The PDK used here is IHP SG13G2 with a modified .lib file: the timing, capacitance and power values were changed, while the .lef, .gds and wire RC files are unchanged. All results below are for the modified .lib, and differ from what the original PDK gives.

<file path="config.mk">
export PLATFORM = ihp-sg13g2
export DESIGN_NAME = button_conditioner
export DESIGN_NICKNAME = d
export VERILOG_FILES = /design/src/rtl/button_pkg.sv /design/src/rtl/button_channel.sv /design/src/rtl/button_conditioner.sv
export SDC_FILE = /design/constraint.sdc
export NUM_CORES = 1
export LEC_CHECK = 0
export BUFFER_PORTS_ARGS = -buffer_cell sg13g2_buf_1
export CAP_MARGIN = 0
export CORE_MARGIN = 25
export CORE_UTILIZATION = 50
export DETAILED_ROUTE_END_ITERATION = 8
export LIB_FILES = /design/modified/sg13g2_stdcell_typ_1p20V_25C.lib
export PLACE_DENSITY_LB_ADDON = 0.05
export SLEW_MARGIN = 10
export SYNTH_ARGS = -nofsm -noshare
export SYNTH_HDL_FRONTEND = slang
export SYNTH_SLANG_ARGS = --single-unit
</file>
<file path="constraint.sdc">
create_clock -name clk_in -period 3.3 [get_ports clk_in]
set_input_delay 0.33 -clock clk_in [delete_from_list [all_inputs] [get_ports clk_in]]
set_output_delay 0.33 -clock clk_in [all_outputs]
set_load 0.01 [all_outputs]
</file>
<file path="src/rtl/button_pkg.sv">
// -----------------------------------------------------------------------------
// button_pkg
// Shared definitions for the button conditioner: the per-channel state
// encoding and the default timing constants used by button_channel and
// button_conditioner.
// -----------------------------------------------------------------------------
package button_pkg;

   localparam int unsigned STATE_W = 3;

   // Per-channel conditioner state. Values are fixed so that the state can be
   // read directly off the debug bus.
   typedef enum logic [STATE_W-1:0] {
      IDLE     = 3'd0,
      PRESS_DB = 3'd1,
      PRESSED  = 3'd2,
      HELD     = 3'd3,
      REL_DB   = 3'd4
   } btn_state_e;

   // Default timing, in clock cycles.
   localparam int unsigned DEF_N_CH            = 4;
   localparam int unsigned DEF_DEBOUNCE_CYCLES = 1000000;
   localparam int unsigned DEF_HOLD_TIME       = 100000000;
   localparam bit          DEF_REPEAT_EN       = 1'b0;
   localparam int unsigned DEF_REPEAT_TIME     = 25000000;

endpackage : button_pkg

</file>
<file path="src/rtl/button_channel.sv">
// -----------------------------------------------------------------------------
// button_channel
// One button channel: 2-flop synchronizer, debounce/hold FSM and counters.
//
// Ports
//   i_clk        system clock, rising edge
//   i_rst_n      asynchronous active-low reset
//   i_btn_raw    asynchronous raw level, 1 = pressed
//   o_level      debounced level
//   o_press      one-cycle pulse on debounced rise
//   o_release    one-cycle pulse on debounced fall
//   o_hold_pulse one-cycle long-press / auto-repeat pulse
//   o_hold_level high from the first hold pulse until debounced release
//   o_state      current FSM state (debug)
// -----------------------------------------------------------------------------
module button_channel
   import button_pkg::*;
#(
   parameter int unsigned DEBOUNCE_CYCLES = DEF_DEBOUNCE_CYCLES,
   parameter int unsigned HOLD_TIME       = DEF_HOLD_TIME,
   parameter bit          REPEAT_EN       = DEF_REPEAT_EN,
   parameter int unsigned REPEAT_TIME     = DEF_REPEAT_TIME
) (
   input  logic               i_clk,
   input  logic               i_rst_n,
   input  logic               i_btn_raw,
   output logic               o_level,
   output logic               o_press,
   output logic               o_release,
   output logic               o_hold_pulse,
   output logic               o_hold_level,
   output logic [STATE_W-1:0] o_state
);

   localparam int unsigned DB_W   = $clog2(DEBOUNCE_CYCLES + 1);
   localparam int unsigned HOLD_W = $clog2(HOLD_TIME + 1);
   localparam int unsigned REP_W  = $clog2(REPEAT_TIME + 1);

   localparam logic [DB_W-1:0]   DB_MAX   = DB_W'(DEBOUNCE_CYCLES);
   localparam logic [HOLD_W-1:0] HOLD_MAX = HOLD_W'(HOLD_TIME);
   localparam logic [REP_W-1:0]  REP_MAX  = REP_W'(REPEAT_TIME);

   logic              r_sync1, r_sync2;
   btn_state_e        r_state, w_state_nxt;
   btn_state_e        r_ret_state, w_ret_nxt;   // where REL_DB goes back to
   logic [DB_W-1:0]   r_db_cnt, w_db_nxt, w_db_inc;
   logic [HOLD_W-1:0] r_hold_cnt, w_hold_nxt, w_hold_inc;
   logic [REP_W-1:0]  r_rep_cnt, w_rep_nxt, w_rep_inc;
   logic              w_hold_sat, w_hold_hit;
   logic              r_level, w_level_nxt;
   logic              r_press, w_press_nxt;
   logic              r_release, w_release_nxt;
   logic              r_hold_pulse, w_hold_pulse_nxt;
   logic              r_hold_level, w_hold_level_nxt;

   // The debounce counter holds the length of the current run of samples
   // that disagree with the debounced level. It is zero in every state where
   // no run is in progress, so the increment also covers the entry sample.
   assign w_db_inc   = r_db_cnt + DB_W'(1);
   assign w_hold_sat = (r_hold_cnt == HOLD_MAX);
   assign w_hold_inc = w_hold_sat ? r_hold_cnt : r_hold_cnt + HOLD_W'(1);
   assign w_hold_hit = !w_hold_sat && (w_hold_inc == HOLD_MAX);
   assign w_rep_inc  = r_rep_cnt + REP_W'(1);

   always_ff @(posedge i_clk or negedge i_rst_n) begin
      if (!i_rst_n) begin
         r_sync1      <= 1'b0;
         r_sync2      <= 1'b0;
         r_state      <= IDLE;
         r_ret_state  <= IDLE;
         r_db_cnt     <= '0;
         r_hold_cnt   <= '0;
         r_rep_cnt    <= '0;
         r_level      <= 1'b0;
         r_press      <= 1'b0;
         r_release    <= 1'b0;
         r_hold_pulse <= 1'b0;
         r_hold_level <= 1'b0;
      end else begin
         r_sync1      <= i_btn_raw;
         r_sync2      <= r_sync1;
         r_state      <= w_state_nxt;
         r_ret_state  <= w_ret_nxt;
         r_db_cnt     <= w_db_nxt;
         r_hold_cnt   <= w_hold_nxt;
         r_rep_cnt    <= w_rep_nxt;
         r_level      <= w_level_nxt;
         r_press      <= w_press_nxt;
         r_release    <= w_release_nxt;
         r_hold_pulse <= w_hold_pulse_nxt;
         r_hold_level <= w_hold_level_nxt;
      end
   end

   always_comb begin
      w_state_nxt      = r_state;
      w_ret_nxt        = r_ret_state;
      w_db_nxt         = r_db_cnt;
      w_hold_nxt       = r_hold_cnt;
      w_rep_nxt        = r_rep_cnt;
      w_level_nxt      = r_level;
      w_press_nxt      = 1'b0;
      w_release_nxt    = 1'b0;
      w_hold_pulse_nxt = 1'b0;
      w_hold_level_nxt = r_hold_level;

      case (r_state)
         IDLE, PRESS_DB: begin
            if (!r_sync2) begin
               w_state_nxt = IDLE;
               w_db_nxt    = '0;
            end else if (w_db_inc == DB_MAX) begin
               // Accepted press; with DEBOUNCE_CYCLES=1 this is taken
               // straight from IDLE so the latency stays fixed.
               w_state_nxt = PRESSED;
               w_ret_nxt   = PRESSED;
               w_db_nxt    = '0;
               w_level_nxt = 1'b1;
               w_press_nxt = 1'b1;
               w_hold_nxt  = HOLD_W'(1);
               w_rep_nxt   = '0;
               if (HOLD_MAX == HOLD_W'(1)) begin
                  w_state_nxt      = HELD;
                  w_ret_nxt        = HELD;
                  w_hold_pulse_nxt = 1'b1;
                  w_hold_level_nxt = 1'b1;
               end
            end else begin
               w_state_nxt = PRESS_DB;
               w_db_nxt    = w_db_inc;
            end
         end

         PRESSED, HELD, REL_DB: begin
            // The hold timer keeps running through a release bounce, and
            // auto-repeat keeps its cadence as long as the long press is
            // still logically active (hold_level high).
            w_hold_nxt = w_hold_inc;
            if (w_hold_hit) begin
               w_ret_nxt        = HELD;
               w_hold_pulse_nxt = 1'b1;
               w_hold_level_nxt = 1'b1;
               w_rep_nxt        = '0;
            end else if (REPEAT_EN && r_hold_level) begin
               if (w_rep_inc == REP_MAX) begin
                  w_hold_pulse_nxt = 1'b1;
                  w_rep_nxt        = '0;
               end else begin
                  w_rep_nxt = w_rep_inc;
               end
            end

            if (r_sync2) begin
               // PRESSED/HELD stay put; REL_DB bounces back.
               w_state_nxt = w_ret_nxt;
               w_db_nxt    = '0;
            end else if (w_db_inc == DB_MAX) begin
               w_state_nxt      = IDLE;
               w_ret_nxt        = IDLE;
               w_db_nxt         = '0;
               w_hold_nxt       = '0;
               w_rep_nxt        = '0;
               w_level_nxt      = 1'b0;
               w_release_nxt    = 1'b1;
               w_hold_level_nxt = 1'b0;
            end else begin
               w_state_nxt = REL_DB;
               w_db_nxt    = w_db_inc;
            end
         end

         default: begin
            w_state_nxt = IDLE;
            w_ret_nxt   = IDLE;
            w_db_nxt    = '0;
         end
      endcase
   end

   assign o_level      = r_level;
   assign o_press      = r_press;
   assign o_release    = r_release;
   assign o_hold_pulse = r_hold_pulse;
   assign o_hold_level = r_hold_level;
   assign o_state      = r_state;

endmodule : button_channel

</file>
<file path="src/rtl/button_conditioner.sv">
// -----------------------------------------------------------------------------
// button_conditioner
// N_CH independent button channels, each synchronized, debounced and timed
// for long-press / auto-repeat.
//
// Ports
//   clk_in        system clock, rising edge
//   rst_n         asynchronous active-low reset
//   btn_raw       raw button levels, 1 = pressed
//   btn_level     debounced level per channel
//   press_pulse   one-cycle pulse on debounced rise
//   release_pulse one-cycle pulse on debounced fall
//   hold_pulse    one-cycle long-press and repeat pulse
//   hold_level    high from the first hold_pulse until debounced release
//   dbg_state     per-channel FSM state, channel g at [g*STATE_W +: STATE_W]
// -----------------------------------------------------------------------------
module button_conditioner
   import button_pkg::*;
#(
   parameter int unsigned N_CH            = DEF_N_CH,
   parameter int unsigned DEBOUNCE_CYCLES = DEF_DEBOUNCE_CYCLES,
   parameter int unsigned HOLD_TIME       = DEF_HOLD_TIME,
   parameter bit          REPEAT_EN       = DEF_REPEAT_EN,
   parameter int unsigned REPEAT_TIME     = DEF_REPEAT_TIME
) (
   input  logic                      clk_in,
   input  logic                      rst_n,
   input  logic [N_CH-1:0]           btn_raw,
   output logic [N_CH-1:0]           btn_level,
   output logic [N_CH-1:0]           press_pulse,
   output logic [N_CH-1:0]           release_pulse,
   output logic [N_CH-1:0]           hold_pulse,
   output logic [N_CH-1:0]           hold_level,
   output logic [N_CH*STATE_W-1:0]   dbg_state
);

   for (genvar g = 0; g < N_CH; g++) begin : g_ch
      button_channel #(
         .DEBOUNCE_CYCLES (DEBOUNCE_CYCLES),
         .HOLD_TIME       (HOLD_TIME),
         .REPEAT_EN       (REPEAT_EN),
         .REPEAT_TIME     (REPEAT_TIME)
      ) u_ch (
         .i_clk        (clk_in),
         .i_rst_n      (rst_n),
         .i_btn_raw    (btn_raw[g]),
         .o_level      (btn_level[g]),
         .o_press      (press_pulse[g]),
         .o_release    (release_pulse[g]),
         .o_hold_pulse (hold_pulse[g]),
         .o_hold_level (hold_level[g]),
         .o_state      (dbg_state[g*STATE_W +: STATE_W])
      );
   end

endmodule : button_conditioner

</file>
<file path="ihp-sg13g2_excerpts/config.mk">
# Excerpt of ihp-sg13g2/config.mk
# The design's config.mk overrides what is set with ?=.
export DONT_USE_CELLS += \
sg13g2_lgcp_1 \
sg13g2_sighold \
sg13g2_slgcp_1 \
sg13g2_dfrbp_2
export CORE_MARGIN ?= 17.5
export PLACE_DENSITY ?= 0.65
export MIN_ROUTING_LAYER    ?= Metal2
export MAX_ROUTING_LAYER    ?= Metal5
</file>
<file path="ihp-sg13g2_excerpts/tech.lef">
# Excerpt of ihp-sg13g2/lef/sg13g2_tech.lef
LAYER Metal1
  TYPE ROUTING ;
  DIRECTION HORIZONTAL ;
  PITCH 0.42 ;
  WIDTH 0.16 ;
END Metal1
LAYER Metal2
  TYPE ROUTING ;
  DIRECTION VERTICAL ;
  PITCH 0.48 ;
  WIDTH 0.20 ;
END Metal2
LAYER Metal3
  TYPE ROUTING ;
  DIRECTION HORIZONTAL ;
  PITCH 0.42 ;
  WIDTH 0.20 ;
END Metal3
LAYER Metal4
  TYPE ROUTING ;
  DIRECTION VERTICAL ;
  PITCH 0.48 ;
  WIDTH 0.20 ;
END Metal4
LAYER Metal5
  TYPE ROUTING ;
  DIRECTION HORIZONTAL ;
  PITCH 0.42 ;
  WIDTH 0.20 ;
END Metal5
# Excerpt of ihp-sg13g2/lef/sg13g2_stdcell.lef
SITE CoreSite
  CLASS CORE ;
  SIZE 0.48 BY 3.78 ;
END CoreSite
</file>
<file path="ihp-sg13g2_excerpts/setRC.tcl">
# Excerpt of ihp-sg13g2/setRC.tcl
# Resistance in kohm and capacitance in pF, per um of wire. Final timing uses extracted values instead.
set_layer_rc -layer Metal2 -resistance 2.53519E-03 -capacitance 1.69121E-04
set_layer_rc -layer Metal3 -resistance 1.54329E-03 -capacitance 1.82832E-04
set_layer_rc -layer Metal4 -resistance 6.31424E-04 -capacitance 1.66454E-04
set_layer_rc -layer Metal5 -resistance 6.84051E-04 -capacitance 8.57431E-05
set_wire_rc -signal -resistance 2.07259E-03 -capacitance 1.73072E-04
set_wire_rc -clock -resistance 2.48603E-03 -capacitance 1.44812E-04
</file>
<file path="ihp-sg13g2_excerpts/modified/cells.lib">
/* modified .lib (not the original values) */
/* An excerpt, not the whole library; the values are the modified ones that the flow read. It holds,
   for a selection of cell families, the type with the most total area after synthesis of the first
   run. It also covers part of the worst setup path after synthesis of the first run. Delay tables
   are given for some arcs of that path, cut to the rows and columns near its slews and loads. Of an
   arc's conditions, only those that set its delay on the path are kept. The other tables are
   samples, cut to their first index points. Other cells, attributes and tables are omitted. */
/* /design/modified/sg13g2_stdcell_typ_1p20V_25C.lib (modified) */
library (sg13g2_stdcell_typ_1p20V_25C) {
  delay_model : table_lookup;
  capacitive_load_unit (1,pf);
  leakage_power_unit : "1pW";
  time_unit : "1ns";
  voltage_unit : "1V";
  input_threshold_pct_fall : 50;
  input_threshold_pct_rise : 50;
  nom_voltage : 1.2;
  output_threshold_pct_fall : 50;
  output_threshold_pct_rise : 50;
  slew_lower_threshold_pct_fall : 20;
  slew_lower_threshold_pct_rise : 20;
  slew_upper_threshold_pct_fall : 80;
  slew_upper_threshold_pct_rise : 80;
  power_lut_template (POWER_7x7ds1) {
    variable_1 : input_transition_time;
    variable_2 : total_output_net_capacitance;
  }
  lu_table_template (TIMING_DELAY_7x7ds1) {
    variable_1 : input_net_transition;
    variable_2 : total_output_net_capacitance;
  }
  power_lut_template (passive_POWER_7x1ds1) {
    variable_1 : input_transition_time;
  }
  cell (sg13g2_a21o_1) {
    area : 12.7008;
    cell_leakage_power : 123.471;
    pin (X) {
      direction : "output";
      function : "((A1*A2)+B1)";
      timing () {
        related_pin : "A2";
        timing_sense : positive_unate;
        timing_type : combinational;
        when : "!B1";
        cell_fall (TIMING_DELAY_7x7ds1) {
          index_1 ("0.0186, 0.0966");
          index_2 ("0.001, 0.0234");
          values ( \
            "0.0904977, 0.14853", \
            "0.118624, 0.177248" \
          );
        }
      }
    }
    pin (A1) {
      direction : "input";
      capacitance : 0.00377744;
    }
    pin (A2) {
      direction : "input";
      capacitance : 0.0039022;
    }
    pin (B1) {
      direction : "input";
      capacitance : 0.00365797;
    }
  }
  cell (sg13g2_and2_1) {
    area : 9.072;
    cell_leakage_power : 129.353;
    pin (X) {
      direction : "output";
      function : "(A*B)";
      timing () {
        related_pin : "A";
        timing_sense : positive_unate;
        timing_type : combinational;
        cell_rise (TIMING_DELAY_7x7ds1) {
          index_1 ("0.0186, 0.0966, 0.174");
          index_2 ("0.001, 0.0234");
          values ( \
            "0.0490601, 0.0999607", \
            "0.0728805, 0.124501", \
            "0.0885121, 0.140744" \
          );
        }
      }
    }
    pin (A) {
      direction : "input";
      capacitance : 0.00335618;
    }
    pin (B) {
      direction : "input";
      capacitance : 0.00334768;
    }
  }
  cell (sg13g2_buf_1) {
    area : 7.2576;
    cell_leakage_power : 100.388;
    pin (X) {
      direction : "output";
      function : "A";
    }
    pin (A) {
      direction : "input";
      capacitance : 0.0024671;
    }
  }
  cell (sg13g2_buf_16) {
    area : 45.36;
    pin (X) {
      direction : "output";
      function : "A";
      timing () {
        related_pin : "A";
        timing_sense : positive_unate;
        timing_type : combinational;
        cell_rise (TIMING_DELAY_7x7ds1) {
          index_1 ("0.0186, 0.0966");
          index_2 ("0.001, 0.3744, 0.624");
          values ( \
            "0.0710814, 0.165026, 0.220984", \
            "0.118885, 0.214346, 0.270185" \
          );
        }
      }
    }
    pin (A) {
      direction : "input";
      capacitance : 0.0185844;
    }
  }
  cell (sg13g2_dfrbpq_1) {
    area : 48.9888;
    cell_leakage_power : 372.677;
    pin (Q) {
      direction : "output";
      function : "IQ";
      timing () {
        related_pin : "CLK";
        timing_sense : non_unate;
        timing_type : rising_edge;
        cell_rise (TIMING_DELAY_7x7ds1) {
          index_1 ("0.0186, 0.0966, 0.174");
          index_2 ("0.001, 0.0234");
          values ( \
            "0.115671, 0.163951", \
            "0.143473, 0.192179", \
            "0.162468, 0.211085" \
          );
        }
      }
    }
    pin (CLK) {
      direction : "input";
      capacitance : 0.00326822;
      internal_power () {
        rise_power (passive_POWER_7x1ds1) {
          index_1 ("0.0186, 0.0966");
          values ( \
            "0.00950025, 0.00916803" \
          );
        }
      }
    }
    pin (D) {
      direction : "input";
      capacitance : 0.00167515;
    }
    pin (RESET_B) {
      direction : "input";
      capacitance : 0.00600226;
    }
    ff (IQ,IQN) {
      clear : "RESET_B'";
      clocked_on : "CLK";
      next_state : "D";
    }
  }
  cell (sg13g2_inv_1) {
    area : 5.4432;
    cell_leakage_power : 42.2121;
    pin (Y) {
      direction : "output";
      function : "!(A)";
      timing () {
        related_pin : "A";
        timing_sense : negative_unate;
        timing_type : combinational;
        cell_rise (TIMING_DELAY_7x7ds1) {
          index_1 ("0.0186, 0.0966");
          index_2 ("0.001, 0.0234");
          values ( \
            "0.0273511, 0.112913", \
            "0.0529784, 0.169414" \
          );
        }
      }
    }
    pin (A) {
      direction : "input";
      capacitance : 0.00367034;
    }
  }
  cell (sg13g2_mux2_1) {
    area : 18.144;
    cell_leakage_power : 354.728;
    pin (X) {
      direction : "output";
      function : "(!S*A0)+(S*A1)";
      timing () {
        related_pin : "A0";
        timing_sense : positive_unate;
        timing_type : combinational;
        cell_rise (TIMING_DELAY_7x7ds1) {
          index_1 ("0.0186, 0.0966, 0.174");
          index_2 ("0.001, 0.0234, 0.039");
          values ( \
            "0.0855388, 0.162, 0.210062", \
            "0.12399, 0.200812, 0.248977", \
            "0.150155, 0.227944, 0.276265" \
          );
        }
      }
    }
    pin (A0) {
      direction : "input";
      capacitance : 0.00280836;
    }
    pin (A1) {
      direction : "input";
      capacitance : 0.00291346;
    }
    pin (S) {
      direction : "input";
      capacitance : 0.00510081;
    }
  }
  cell (sg13g2_nand3_1) {
    area : 9.072;
    cell_leakage_power : 74.1071;
    pin (Y) {
      direction : "output";
      function : "!(A*B*C)";
    }
    pin (A) {
      direction : "input";
      capacitance : 0.00311015;
    }
    pin (B) {
      direction : "input";
      capacitance : 0.00325025;
    }
    pin (C) {
      direction : "input";
      capacitance : 0.0032175;
    }
  }
  cell (sg13g2_nand4_1) {
    area : 10.8864;
    pin (Y) {
      direction : "output";
      function : "!(A*B*C*D)";
      timing () {
        related_pin : "B";
        timing_sense : negative_unate;
        timing_type : combinational;
        cell_fall (TIMING_DELAY_7x7ds1) {
          index_1 ("0.0186, 0.0966");
          index_2 ("0.001, 0.0234");
          values ( \
            "0.0861801, 0.30153", \
            "0.117496, 0.340282" \
          );
        }
      }
    }
    pin (A) {
      direction : "input";
      capacitance : 0.00310071;
    }
    pin (B) {
      direction : "input";
      capacitance : 0.00325117;
    }
    pin (C) {
      direction : "input";
      capacitance : 0.0032714;
    }
    pin (D) {
      direction : "input";
      capacitance : 0.00323929;
    }
  }
  cell (sg13g2_nor2_1) {
    area : 7.2576;
    cell_leakage_power : 84.582;
    pin (Y) {
      direction : "output";
      function : "!(A+B)";
      internal_power () {
        related_pin : "B";
        rise_power (POWER_7x7ds1) {
          index_1 ("0.0186, 0.0966");
          index_2 ("0.001, 0.0234, 0.039");
          values ( \
            "0.00203968, 0.00242118, 0.00242347", \
            "0.00196351, 0.00218989, 0.00222233" \
          );
        }
      }
    }
    pin (A) {
      direction : "input";
      capacitance : 0.00407451;
    }
    pin (B) {
      direction : "input";
      capacitance : 0.00391154;
    }
  }
  cell (sg13g2_nor4_2) {
    area : 21.7728;
    pin (Y) {
      direction : "output";
      function : "!(A+B+C+D)";
      timing () {
        related_pin : "A";
        timing_sense : negative_unate;
        timing_type : combinational;
        cell_rise (TIMING_DELAY_7x7ds1) {
          index_1 ("0.0966, 0.174, 0.3294");
          index_2 ("0.001, 0.0468, 0.078");
          values ( \
            "0.163992, 0.494544, 0.716594", \
            "0.183977, 0.517985, 0.740287", \
            "0.211124, 0.559169, 0.782198" \
          );
        }
      }
    }
    pin (A) {
      direction : "input";
      capacitance : 0.0077169;
    }
    pin (B) {
      direction : "input";
      capacitance : 0.00766099;
    }
    pin (C) {
      direction : "input";
      capacitance : 0.00760056;
    }
    pin (D) {
      direction : "input";
      capacitance : 0.00741552;
    }
  }
  cell (sg13g2_o21ai_1) {
    area : 9.072;
    cell_leakage_power : 145.636;
    pin (Y) {
      direction : "output";
      function : "!((A1+A2)*B1)";
      timing () {
        related_pin : "A1";
        timing_sense : negative_unate;
        timing_type : combinational;
        cell_rise (TIMING_DELAY_7x7ds1) {
          index_1 ("0.0966, 0.174, 0.3294");
          index_2 ("0.001, 0.0234, 0.039");
          values ( \
            "0.120139, 0.3226, 0.458227", \
            "0.143494, 0.357544, 0.493667", \
            "0.176627, 0.421496, 0.563335" \
          );
        }
      }
      internal_power () {
        related_pin : "B1";
        rise_power (POWER_7x7ds1) {
          index_1 ("0.0186, 0.0966, 0.174");
          index_2 ("0.001, 0.0234, 0.039");
          values ( \
            "0.00148448, 0.00193465, 0.00192797", \
            "0.00135005, 0.00172776, 0.00176192", \
            "0.00148002, 0.00160096, 0.00172048" \
          );
        }
      }
    }
    pin (A1) {
      direction : "input";
      capacitance : 0.00337155;
    }
    pin (A2) {
      direction : "input";
      capacitance : 0.0033406;
    }
    pin (B1) {
      direction : "input";
      capacitance : 0.00320963;
    }
  }
  cell (sg13g2_or2_1) {
    area : 9.072;
    cell_leakage_power : 128.682;
    pin (X) {
      direction : "output";
      function : "(A+B)";
      timing () {
        related_pin : "A";
        timing_sense : positive_unate;
        timing_type : combinational;
        cell_rise (TIMING_DELAY_7x7ds1) {
          index_1 ("0.0186, 0.0966");
          index_2 ("0.001, 0.0234, 0.039");
          values ( \
            "0.0479117, 0.10399, 0.140908", \
            "0.0795008, 0.136024, 0.172987" \
          );
        }
      }
    }
    pin (A) {
      direction : "input";
      capacitance : 0.002765;
    }
    pin (B) {
      direction : "input";
      capacitance : 0.00257277;
    }
  }
  cell (sg13g2_xnor2_1) {
    area : 14.5152;
    cell_leakage_power : 181.133;
    pin (Y) {
      direction : "output";
      function : "!(A^B)";
      timing () {
        related_pin : "A";
        timing_sense : non_unate;
        timing_type : combinational;
        cell_rise (TIMING_DELAY_7x7ds1) {
          index_1 ("0.0186, 0.0966, 0.174");
          index_2 ("0.001, 0.0234");
          values ( \
            "0.0549401, 0.188279", \
            "0.0827572, 0.220769", \
            "0.100038, 0.248831" \
          );
        }
      }
    }
    pin (A) {
      direction : "input";
      capacitance : 0.00528448;
    }
    pin (B) {
      direction : "input";
      capacitance : 0.00478301;
    }
  }
}
</file>
# results with the modified .lib
# [Use of the excerpt's cells after synthesis of the first run]
[synth_cell_usage] cell_type="dfrbpq_1" count=240 area_um2=11757.3
[synth_cell_usage] cell_type="nor2_1" count=150 area_um2=1088.6
[synth_cell_usage] cell_type="o21ai_1" count=117 area_um2=1061.4
[synth_cell_usage] cell_type="a21o_1" count=68 area_um2=863.7
[synth_cell_usage] cell_type="xnor2_1" count=54 area_um2=783.8
[synth_cell_usage] cell_type="nand3_1" count=86 area_um2=780.2
[synth_cell_usage] cell_type="nand4_1" count=61 area_um2=664.1
[synth_cell_usage] cell_type="buf_1" count=78 area_um2=566.1
[synth_cell_usage] cell_type="inv_1" count=94 area_um2=511.7
[synth_cell_usage] cell_type="and2_1" count=47 area_um2=426.4
[synth_cell_usage] cell_type="nor4_2" count=10 area_um2=217.7
[synth_cell_usage] cell_type="mux2_1" count=10 area_um2=181.4
[synth_cell_usage] cell_type="or2_1" count=16 area_um2=145.2
[synth_cell_usage] cell_type="buf_16" count=2 area_um2=90.7
[synth_cell_usage] cell_type="types not in the excerpt (20)" count=511 area_um2=5382.5
[synth_cell_usage] cell_type="all cells" count=1544 area_um2=24520.8

# [Worst setup path after synthesis of the first run, arc by arc]
# OpenSTA, ideal clock, no wires.
[synth_path_start] path_kind="register to register" launch_clock_arrival_ns=0.0000
[synth_path_arcs] cell_type="dfrbpq_1" arc="CLK -> Q" edge_in_out="rise -> rise" in_slew_ns=0.0000 load_cap_pF=0.0095 cell_delay_ns=0.1273
[synth_path_arcs] cell_type="buf_8" arc="A -> X" edge_in_out="rise -> rise" in_slew_ns=0.0368 load_cap_pF=0.0222 cell_delay_ns=0.0928
[synth_path_arcs] cell_type="nand4_1" arc="B -> Y" edge_in_out="rise -> fall" in_slew_ns=0.0323 load_cap_pF=0.0156 cell_delay_ns=0.2333
[synth_path_arcs] cell_type="nor4_2" arc="A -> Y" edge_in_out="fall -> rise" in_slew_ns=0.2487 load_cap_pF=0.0206 cell_delay_ns=0.3431
[synth_path_arcs] cell_type="a22oi_1" arc="B1 -> Y" edge_in_out="rise -> fall" in_slew_ns=0.2899 load_cap_pF=0.0183 cell_delay_ns=0.1866
[synth_path_arcs] cell_type="o21ai_1" arc="A1 -> Y" edge_in_out="fall -> rise" in_slew_ns=0.1454 load_cap_pF=0.0095 cell_delay_ns=0.2144
[synth_path_arcs] cell_type="buf_8" arc="A -> X" edge_in_out="rise -> rise" in_slew_ns=0.1776 load_cap_pF=0.0610 cell_delay_ns=0.1824
[synth_path_arcs] cell_type="buf_16" arc="A -> X" edge_in_out="rise -> rise" in_slew_ns=0.0629 load_cap_pF=0.0330 cell_delay_ns=0.1063
[synth_path_arcs] cell_type="o21ai_1" arc="B1 -> Y" edge_in_out="rise -> fall" in_slew_ns=0.0308 load_cap_pF=0.0038 cell_delay_ns=0.0582
[synth_path_arcs] cell_type="a21o_1" arc="A2 -> X" edge_in_out="fall -> fall" in_slew_ns=0.0760 load_cap_pF=0.0017 cell_delay_ns=0.1130
[synth_path_end] arrival_time_ns=1.6574 required_time_ns=3.2124 path_slack_ns=1.5550

# results with the modified .lib
==> out/qor.csv, run 1 <==
metric,value,unit
path_delay_family,compound AO/OA/AOI/OAI gates,
grt_remaining_overflow,0,
clock_latency,400,ps
io_buffers,37,
crit_arrival,2830,ps
synthToLayoutAreaGrowth,5.31,%
grt_pass1_wl,65100,um
setup_violations,0,
wl_per_cell,24.8,um
cp.required,3610,ps
ant_nets,0,
hold_violations,0,
viasPerCell,6.64,
routed-wl-metal3,17600,um
hp-class,reg -> reg,
ys_seq_elements,240,
syn-cell-area,24500,sq um
crit_buf_inv,2,
dr_wl_metal4,406,um
taps,0,
grt_pass1_vias,10786,
cts_sinks,240,
dp_hpwl,28700,um
n_antenna_cell,0,
initial_core_util,0.507,
fin_worst_skew,12.0,ps
layout.nets,1590,
final_core_util,0.533,
drc,0,
synth_nets,1550,
yosysUniqueCellTypes,34,
ys_seq_area_frac,0.479,
root_buffer,buf_8,
drv_fanout,0,
postCtsSetupBuffers,0,
drv_slew,0,
drive_above_1_share,0.0461,
critPathSlowestCell,o21ai_1,
rsz0062_at_grt,no,
die_y,271,um
synth_cells,1544,
rows,58,
first_pass_iters,5,
crit_path_max_incr_delay,570,ps
cp_common_cell,o21ai_1,
relSlewSlack,0.758,
fillers,2710,
drv_cap,0,
cts_buffers,39,
fmax,0.398,GHz
die-area,73700,sq um
tightest_slew,607,ps
crit_fanout,8,
avgSynthCellArea,15.9,sq um
die_w,271,um
layout_worst_path_cycle_share,0.762,
cts-resized-gates,0,
vdd_drop_max,4.85,mV
path_class,reg -> reg,
track_usage,0.0704,
worstPathCellList,nand4_1 > nor4_2 > a22oi_1 > o21ai_1 > buf_2 > buf_1 > o21ai_1 > mux2_1,
drt_iter0_drc,447,
status,"finished, final reports clean",
core_area,48400,sq um
end_kind,register,
clk_pin_slew,30,ps
p_leak,2.02,uW
tritoncts,built,
antenna_found_initial,0,
yosys_warnings,1,
clockBufferDepth,3,
worst_setup_path_start_kind,register,
fin_crit,2510,ps
num_vias,10510,
grt_max_degree,9,
power.density,244,nW/um^2
ctsHoldBuffers,4,
gp_congestion,0.473,
num_io_pins,38,
finalWirelength,39200,um
dominantRegCellSynth,dfrbpq_1,
wl_metal2,21200,um
finalSetupTns,0,ps
htreeDepth,3,
-- area by class of cell --
class,instances,area [sq um],share of cell area
flip-flops and latches,240,11800,0.455
multi-input cells,1067,10800,0.419
clock buffers,41,1660,0.0644
repair buffers,142,1080,0.0419
inverters,94,512,0.0198
-- cell usage after synthesis, types with 47 or more instances --
library cell	instances	area share
nand2_1	103	0.030
nand4_1	61	0.027
nor4_1	56	0.025
nand3_1	86	0.032
nor3_1	58	0.021
and2_1	47	0.017
inv_1	94	0.021
buf_1	78	0.023
a21o_1	68	0.035
o21ai_1	117	0.043
a21oi_1	49	0.018
nor2_1	150	0.044
xnor2_1	54	0.032
dfrbpq_1	240	0.48
-- cell families (layout without fill, tap and decap cells) --
logic type                count (synthesis)  in the layout  share of synthesized area
and+or+nand+nor                         700            700                      0.267
AOI/OAI and AO/OA                       266            266                      0.112
buffers and inverters                   237            277                     0.0797
DFF                                     240            240                      0.479
muxes                                    10             10                    0.00740
xor gates and xnor gates                 91             91                     0.0539
-- where the power goes --
group | switching, uW | internal (uW)
logic | 67.6 | 24.7
registers | 13.7 | 3390
clock network | 931 | 1870
total | 1010 | 5290
-- per-layer routing --
| metal | up-vias | track usage |
|---|---|---|
| Metal1 | 5589 | - |
| Metal2 | 4819 | 0.170 |
| Metal3 | 100 | 0.116 |
| Metal4 | 2 | 0 |
| Metal5 | - | 0 |
-- cell usage in the layout (no fill, tap or decap), types with 15 or more instances in the layout --
| cell type | count |
|---|---|
| buf_16 | 32 |
| nor4_1 | 56 |
| nor3_1 | 58 |
| and2_1 | 47 |
| dfrbpq_1 | 240 |
| nand2_1 | 103 |
| and4_1 | 17 |
| inv_1 | 94 |
| o21ai_1 | 117 |
| a21oi_1 | 49 |
| nand3_1 | 86 |
| nand2b_1 | 26 |
| xnor2_1 | 54 |
| nor2_1 | 150 |
| nand4_1 | 61 |
| a21o_1 | 68 |
| buf_1 | 130 |
| xor2_1 | 37 |
| nand3b_1 | 15 |
| a22oi_1 | 22 |
| nor2b_1 | 15 |
| or2_1 | 16 |
-- worst register-to-register path: cells and delay by family, from the launching register on --
kind | cells | stage delay (ps)
AOI/OAI and AO/OA | 3 | 960
and+or+nand+nor | 2 | 650
buffers and inverters | 2 | 520
DFF | 1 | 170
muxes | 1 | 140
-- through the flow --
step                cell area (sq um)  setup WS [ps]  hold WS, ps  total power [uW]  std cells
global route                    25800            590          145              6460       1584
finish                          25800            786          143              6300       1584
floorplan                       24500           1560          135              3470       1544
detailed placement              24100            786          136              3530       1539
CTS                             25800            800          143              6340       1584
global placement                24100            854          136              3530       1539
-- registers in the layout, indices dropped and copies added, names as in the netlist --
register,flops
g_ch.u_ch.o_hold_level,4
g_ch.u_ch.o_hold_pulse,4
g_ch.u_ch.o_level,4
g_ch.u_ch.o_press,4
g_ch.u_ch.o_release,4
g_ch.u_ch.o_state,12
g_ch.u_ch.r_db_cnt,80
g_ch.u_ch.r_hold_cnt,108
g_ch.u_ch.r_ret_state,12
g_ch.u_ch.r_sync1,4
g_ch.u_ch.r_sync2,4
-- worst paths after layout --
path | from | endpoint | slack [ps] | cells after the start
max | g_ch[2].u_ch.r_db_cnt[0] | g_ch[2].u_ch.r_hold_cnt[25] | 790 | 8
min | g_ch[0].u_ch.r_sync1 | g_ch[0].u_ch.r_sync2 | 140 | 0
max reg2reg | g_ch[2].u_ch.r_db_cnt[0] | g_ch[2].u_ch.r_hold_cnt[25] | 790 | 8
min reg2reg | g_ch[0].u_ch.r_sync1 | g_ch[0].u_ch.r_sync2 | 140 | 0
max in group asynchronous | rst_n | g_ch[1].u_ch.r_hold_cnt[19] | 2120 | 4
min in group asynchronous | rst_n | g_ch[0].u_ch.o_hold_pulse | 420 | 2
No activity file was read; power rests on OpenSTA's default activity.
==> inputs of run 2 (changes only) <==
==> constraint.sdc (replaced) <==
create_clock -name clk_in -period 2.54 [get_ports clk_in]
set_input_delay 0.254 -clock clk_in [delete_from_list [all_inputs] [get_ports clk_in]]
set_output_delay 0.254 -clock clk_in [all_outputs]
set_load 0.01 [all_outputs]
# results with the modified .lib
==> run 2 against run 1 <==
Final area is 0.77% higher. Routed wire length about the same. Non-clock buffer count is 19 higher. Largest power group unchanged. Critical path depth is 1 lower. Worst setup slack got worse by 460 ps. Sequential power grew 30%. Core utilization is 0.41 points higher. Clock skew increased by 2.0 ps. Sequential share of layout area is 0.35 points lower. Sequential cell count did not move. Global-route usage about the same.
==> out/qor.csv, run 2 (synthesized netlist as in run 1, its figures left out) <==
metric,value,unit,change
status,"finished, final reports clean",,
fmax,0.453,GHz,+14%
routed-wl-metal3,17600,um,-0.45%
drv_slew,0,,unchanged
initial_core_util,0.507,,unchanged
first_pass_iters,5,,unchanged
top_regs,"g_ch.u_ch.r_hold_cnt x108, g_ch.u_ch.r_db_cnt x80",,
clock_latency,410,ps,about the same
rows,58,,unchanged
clockBufferDepth,3,,unchanged
crit_fanout,8,,unchanged
largest_reg_flops,108,,unchanged
worst_setup_path_start_kind,register,,
drc,0,,unchanged
taps,0,,unchanged
fin_worst_skew,14.0,ps,+1.95 ps
fillers,2686,,-0.89%
num_io_pins,38,,unchanged
relSlewSlack,0.758,,about the same
die-area,73700,sq um,unchanged
path_class,reg -> reg,,
finalSetupTns,0,ps,unchanged
tritoncts,built,,
clk_pin_slew,40,ps,about the same
end_kind,register,,
grt_pass1_wl,64800,um,-0.45%
cts-resized-gates,0,,unchanged
gp_congestion,0.469,,-0.80%
die_w,271,um,unchanged
setup_violations,0,,unchanged
tightest_slew,606,ps,-0.241 ps
wl_metal2,21100,um,-0.26%
htreeDepth,3,,unchanged
hold_violations,0,,unchanged
finalWirelength,39200,um,about the same
drv_fanout,0,,unchanged
power.density,315,nW/um^2,+29%
grt_max_degree,9,,unchanged
final_common_cell,dfrbpq_1,,
io_buffers,37,,unchanged
layout.nets,1609,,+1.2%
drt_iter0_drc,487,,+8.9%
cts_buffers,39,,unchanged
vdd_drop_max,10.9,mV,+130%
grt_remaining_overflow,0,,unchanged
largest_register,g_ch.u_ch.r_hold_cnt,,
hp-class,reg -> reg,,
fin_crit,2210,ps,-305 ps
wl_per_cell,24.5,um,-1.2%
viasPerCell,6.51,,-1.9%
root_buffer,buf_8,,
drive_above_1_share,0.0493,,+0.00320
cp.required,2860,ps,-750 ps
ant_nets,0,,unchanged
n_antenna_cell,0,,unchanged
final_cell_mix,"dfrbpq_1 (240), nor2_1 (150), buf_1 (143)",,
layout_worst_path_cycle_share,0.870,,+0.108
core_area,48400,sq um,unchanged
antenna_found_initial,0,,unchanged
drv_cap,0,,unchanged
cts_sinks,240,,unchanged
synthToLayoutAreaGrowth,6.12,%,
rsz0062_at_grt,no,,
final_core_util,0.538,,+0.00409
num_vias,10431,,-0.75%
die_y,271,um,unchanged
crit_arrival,2520,ps,-310 ps
grt_pass1_vias,10551,,-2.2%
final_cells,1603,,+1.2%
dp_hpwl,29000,um,+1.0%
dp_cells,1558,,+1.2%
postCtsSetupBuffers,0,,unchanged
dr_wl_metal4,539,um,+33%
track_usage,0.0706,,+0.000234
p_leak,2.01,uW,-0.48%
highest_layer,Metal4,,
run 2: changes by cell type in the layout (fill, tap and decap cells not counted):
cell	previous run	this run
buf_4	0	1
buf_1	130	143
buf_8	9	12
buf_2	8	10
run 2: through the flow:
stage / area, sq um / hold WS (ps) / setup WS, ps / power (uW)
detailed placement: 24300 / 136 / 327 / 4600
global route: 26000 / 145 / 113 / 8400
global placement: 24300 / 136 / 411 / 4600
finish: 26000 / 143 / 331 / 8190
floorplan: 24500 / 135 / 795 / 4510
CTS: 26000 / 143 / 358 / 8250
run 2: final cells by class:
class | count | area (sq um) | share of cell area
multi-input cells | 1067 | 10800 | 0.415
clock buffers | 41 | 1660 | 0.0639
repair buffers | 161 | 1280 | 0.0492
flip-flops and latches | 240 | 11800 | 0.452
inverters | 94 | 512 | 0.0197
run 2: worst max-delay path, stage by stage, from the launching register on:
cell and delay [ps]:
dfrbpq_1 160, nand4_1 340, nor2_1 360, nand4_1 260, o21ai_1 470, buf_2 300
o21ai_1 90, mux2_1 150
run 2: final timing paths:
kind / start / endpoint / slack, ps / cells past startpoint
hold reg to reg: g_ch[2].u_ch.r_sync1 / g_ch[2].u_ch.r_sync2 / 140 / 0
hold / removal: g_ch[2].u_ch.r_sync1 / g_ch[2].u_ch.r_sync2 / 140 / 0
min in group asynchronous: rst_n / g_ch[0].u_ch.r_hold_cnt[15] / 480 / 2
max in group asynchronous: rst_n / g_ch[0].u_ch.o_press / 1460 / 5
setup reg to reg: g_ch[2].u_ch.r_db_cnt[1] / g_ch[2].u_ch.r_hold_cnt[11] / 330 / 7
setup / recovery: g_ch[2].u_ch.r_db_cnt[1] / g_ch[2].u_ch.r_hold_cnt[11] / 330 / 7
run 2: per-layer routing:
| metal | up-vias | track usage |
|---|---|---|
| Metal1 | 5616 | - |
| Metal5 | - | 0 |
| Metal3 | 109 | 0.116 |
| Metal2 | 4706 | 0.172 |
| Metal4 | 0 | 0 |
run 2: what timing repair did:
| item | CTS | global route |
|---|---|---|
| hold endpoints to repair | 4 | 0 |
| hold buffers | 4 | 0 |
| setup endpoints to repair | 0 | 0 |
run 2: where the power goes:
part	switching (uW)	internal, uW
Sequential	17.2	4410
Combinational	89.4	39.4
Clock	1200	2430
Total	1300	6880
==> inputs of run 3 (changes only) <==
--- a/config.mk
+++ b/config.mk
@@ -7,8 +7,10 @@
 export LEC_CHECK = 0
 export BUFFER_PORTS_ARGS = -buffer_cell sg13g2_buf_1
 export CAP_MARGIN = 0
+export CELL_PAD_IN_SITES_DETAIL_PLACEMENT = 2
+export CELL_PAD_IN_SITES_GLOBAL_PLACEMENT = 2
 export CORE_MARGIN = 25
-export CORE_UTILIZATION = 50
+export CORE_UTILIZATION = 42
 export DETAILED_ROUTE_END_ITERATION = 8
 export LIB_FILES = /design/modified/sg13g2_stdcell_typ_1p20V_25C.lib
 export PLACE_DENSITY_LB_ADDON = 0.05
# results with the modified .lib
==> run 3 against run 2 <==
Sequential power hardly changed. Sequential share of layout area rose by 0.085 points. Clock skew rose by 3.7 ps. Critical path depth is 1 lower. Largest cell class unchanged. Highest routed layer unchanged.
==> out/qor.csv, run 3 (synthesized netlist as in run 1, its figures left out) <==
metric,value,unit,change
internal_power,6880,uW,about the same
path_class,reg -> reg,,
largest_reg_flops,108,,unchanged
netSwitchingPower,1360,uW,+4.2%
reg2reg_slack,310,ps,-20 ps
postCtsSetupBuffers,0,,unchanged
pwr-share-clk,0.447,,+0.003
largest_register,g_ch.u_ch.r_hold_cnt,,
multiInputGateArea,10800,sq um,unchanged
grt_max_degree,9,,unchanged
crit_fanout,7,,-1
status,"finished, final reports clean",,
grt_use_metal4,0,,unchanged
drv_fanout,0,,unchanged
ff_latch_area,11800,sq um,unchanged
taps,0,,unchanged
gp_congestion,0.477,,+1.7%
drc,0,,unchanged
fin_crit,2230,ps,+17.4 ps
final_cell_mix,"dfrbpq_1 (240), nor2_1 (150), buf_1 (134)",,
core_area,57400,sq um,+19%
finalWirelength,46900,um,+20%
rsz0062_at_grt,no,,
die_w,292,um,+7.4%
num_vias,10583,,+1.5%
cts_buffers,39,,unchanged
track_usage,0.0723,,+0.00172
die-area,85000,sq um,+15%
n_antenna_cell,0,,unchanged
antenna_found_initial,0,,unchanged
drv_slew,0,,unchanged
power_frac_seq,0.537,,-0.003
use_metal2,0.182,,+0.0106
final_core_util,0.453,,-0.0849
rr_startpoint,g_ch[0].u_ch.r_hold_cnt[0],,
root_buffer,buf_8,,
end_kind,register,,
switching_share,0.165,,+0.00555
r2r_cells,6,,-1
top_regs,"g_ch.u_ch.r_hold_cnt x108, g_ch.u_ch.r_db_cnt x80",,
viasPerCell,6.62,,+1.8%
layout_worst_path_cycle_share,0.877,,+0.00687
drive_above_1_share,0.0519,,+0.00266
rows,63,,+8.6%
drv_cap,0,,unchanged
hp-class,reg -> reg,,
min_from,g_ch[1].u_ch.r_sync1,,
r2r-end,g_ch[0].u_ch.o_state[1],,
worst_setup_path_start_kind,register,,
grt.busiest_layer,Metal2,,
tritoncts,built,,
num_io_pins,38,,unchanged
drt_iter0_drc,423,,-13%
fin_worst_skew,17.7,ps,+3.74 ps
hold_violations,0,,unchanged
fillers,3667,,+37%
crit_arrival,2520,ps,about the same
die_y,292,um,+7.4%
cts_sinks,240,,unchanged
clk_pin_slew,40,ps,about the same
fmax,0.449,GHz,-0.78%
ctsHoldBuffers,4,,unchanged
metal3_usage,0.114,,-0.00226
finalSetupTns,0,ps,unchanged
relSlewSlack,0.761,,+0.00317
wl_per_cell,29.4,um,+20%
cts-resized-gates,0,,unchanged
clockBufferDepth,3,,unchanged
power.density,317,nW/um^2,+0.84%
hold_end,g_ch[1].u_ch.r_sync2,,
layout.nets,1604,,-0.31%
htreeDepth,3,,unchanged
clock_latency,410,ps,about the same
grt_pass1_wl,76300,um,+18%
final_common_cell,dfrbpq_1,,
tightest_slew,598,ps,-7.94 ps
initial_core_util,0.427,,-0.0792
dp_hpwl,35300,um,+22%
setup_violations,0,,unchanged
first_pass_iters,4,,-1
io_buffers,37,,unchanged
synthToLayoutAreaGrowth,5.92,%,
ant_nets,0,,unchanged
cp.required,2840,ps,-20 ps
grt_pass1_vias,11718,,+11%
grt_remaining_overflow,0,,unchanged
vdd_drop_max,7.07,mV,-35%
hold_depth,0,,unchanged
combinationalPowerShare,0.016,,about the same
p_leak,2.77,uW,+37%
==> run 3: cell types whose count changed in the layout (fill, tap and decap cells not counted), sizes merged <==
cell,change
buf,-5
==> run 3: cell type report <==
class,instances,share of cell area
Sequential cell,240,0.453
Inverter,94,0.0197
Clock buffer,41,0.0641
Timing Repair Buffer,156,0.0474
Multi-Input combinational cell,1067,0.416
==> run 3: worst max-delay path by stage <==
stage                                    start                     endpoint  slack, ps
floorplan             g_ch[1].u_ch.r_db_cnt[0]  g_ch[1].u_ch.r_hold_cnt[13]        800
global placement    g_ch[0].u_ch.r_hold_cnt[1]      g_ch[0].u_ch.o_state[1]        380
detailed placement  g_ch[0].u_ch.r_hold_cnt[0]      g_ch[0].u_ch.o_state[1]        360
CTS                 g_ch[0].u_ch.r_hold_cnt[0]      g_ch[0].u_ch.o_state[1]        310
global route        g_ch[0].u_ch.r_hold_cnt[0]      g_ch[0].u_ch.o_state[1]         40
finish              g_ch[0].u_ch.r_hold_cnt[0]      g_ch[0].u_ch.o_state[1]        310
==> run 3: layer usage <==
metal   vias to the layer above  routed length, um  part of all wire
Metal1                     5616                  -                 -
Metal2                     4927              26300              0.56
Metal3                       40              20400              0.44
Metal4                        0                167            0.0036
Metal5                        -                  0                 0
==> run 3: metrics by stage <==
step / setup slack, ps / cell area [sq um] / total power, uW / hold slack, ps / cells
after floorplan: 795 / 24500 / 4510 / 135 / 1544
after global placement: 378 / 24200 / 4600 / 136 / 1553
after detailed placement: 362 / 24200 / 4600 / 137 / 1553
after CTS: 307 / 26000 / 8290 / 144 / 1598
after global routing: 38.8 / 26000 / 8440 / 148 / 1598
final: 313 / 26000 / 8240 / 143 / 1598
==> run 3: critical path, cell delays in order, from the launching register on <==
cell	delay, ps
dfrbpq_1	200
nand4_1	400
nor3_2	390
nand4_1	390
a221oi_1	420
nand2_1	150
a221oi_1	160
==> run 3: power groups by stage <==
stage | Sequential (uW) | Combinational [uW] | Clock (uW)
2_1_floorplan | 4470 | 43.1 | 0
3_3_place_gp | 4470 | 129 | 0
3_5_place_dp | 4470 | 130 | 0
4_1_cts | 4420 | 135 | 3730
5_1_grt | 4420 | 146 | 3870
6_report | 4420 | 131 | 3690
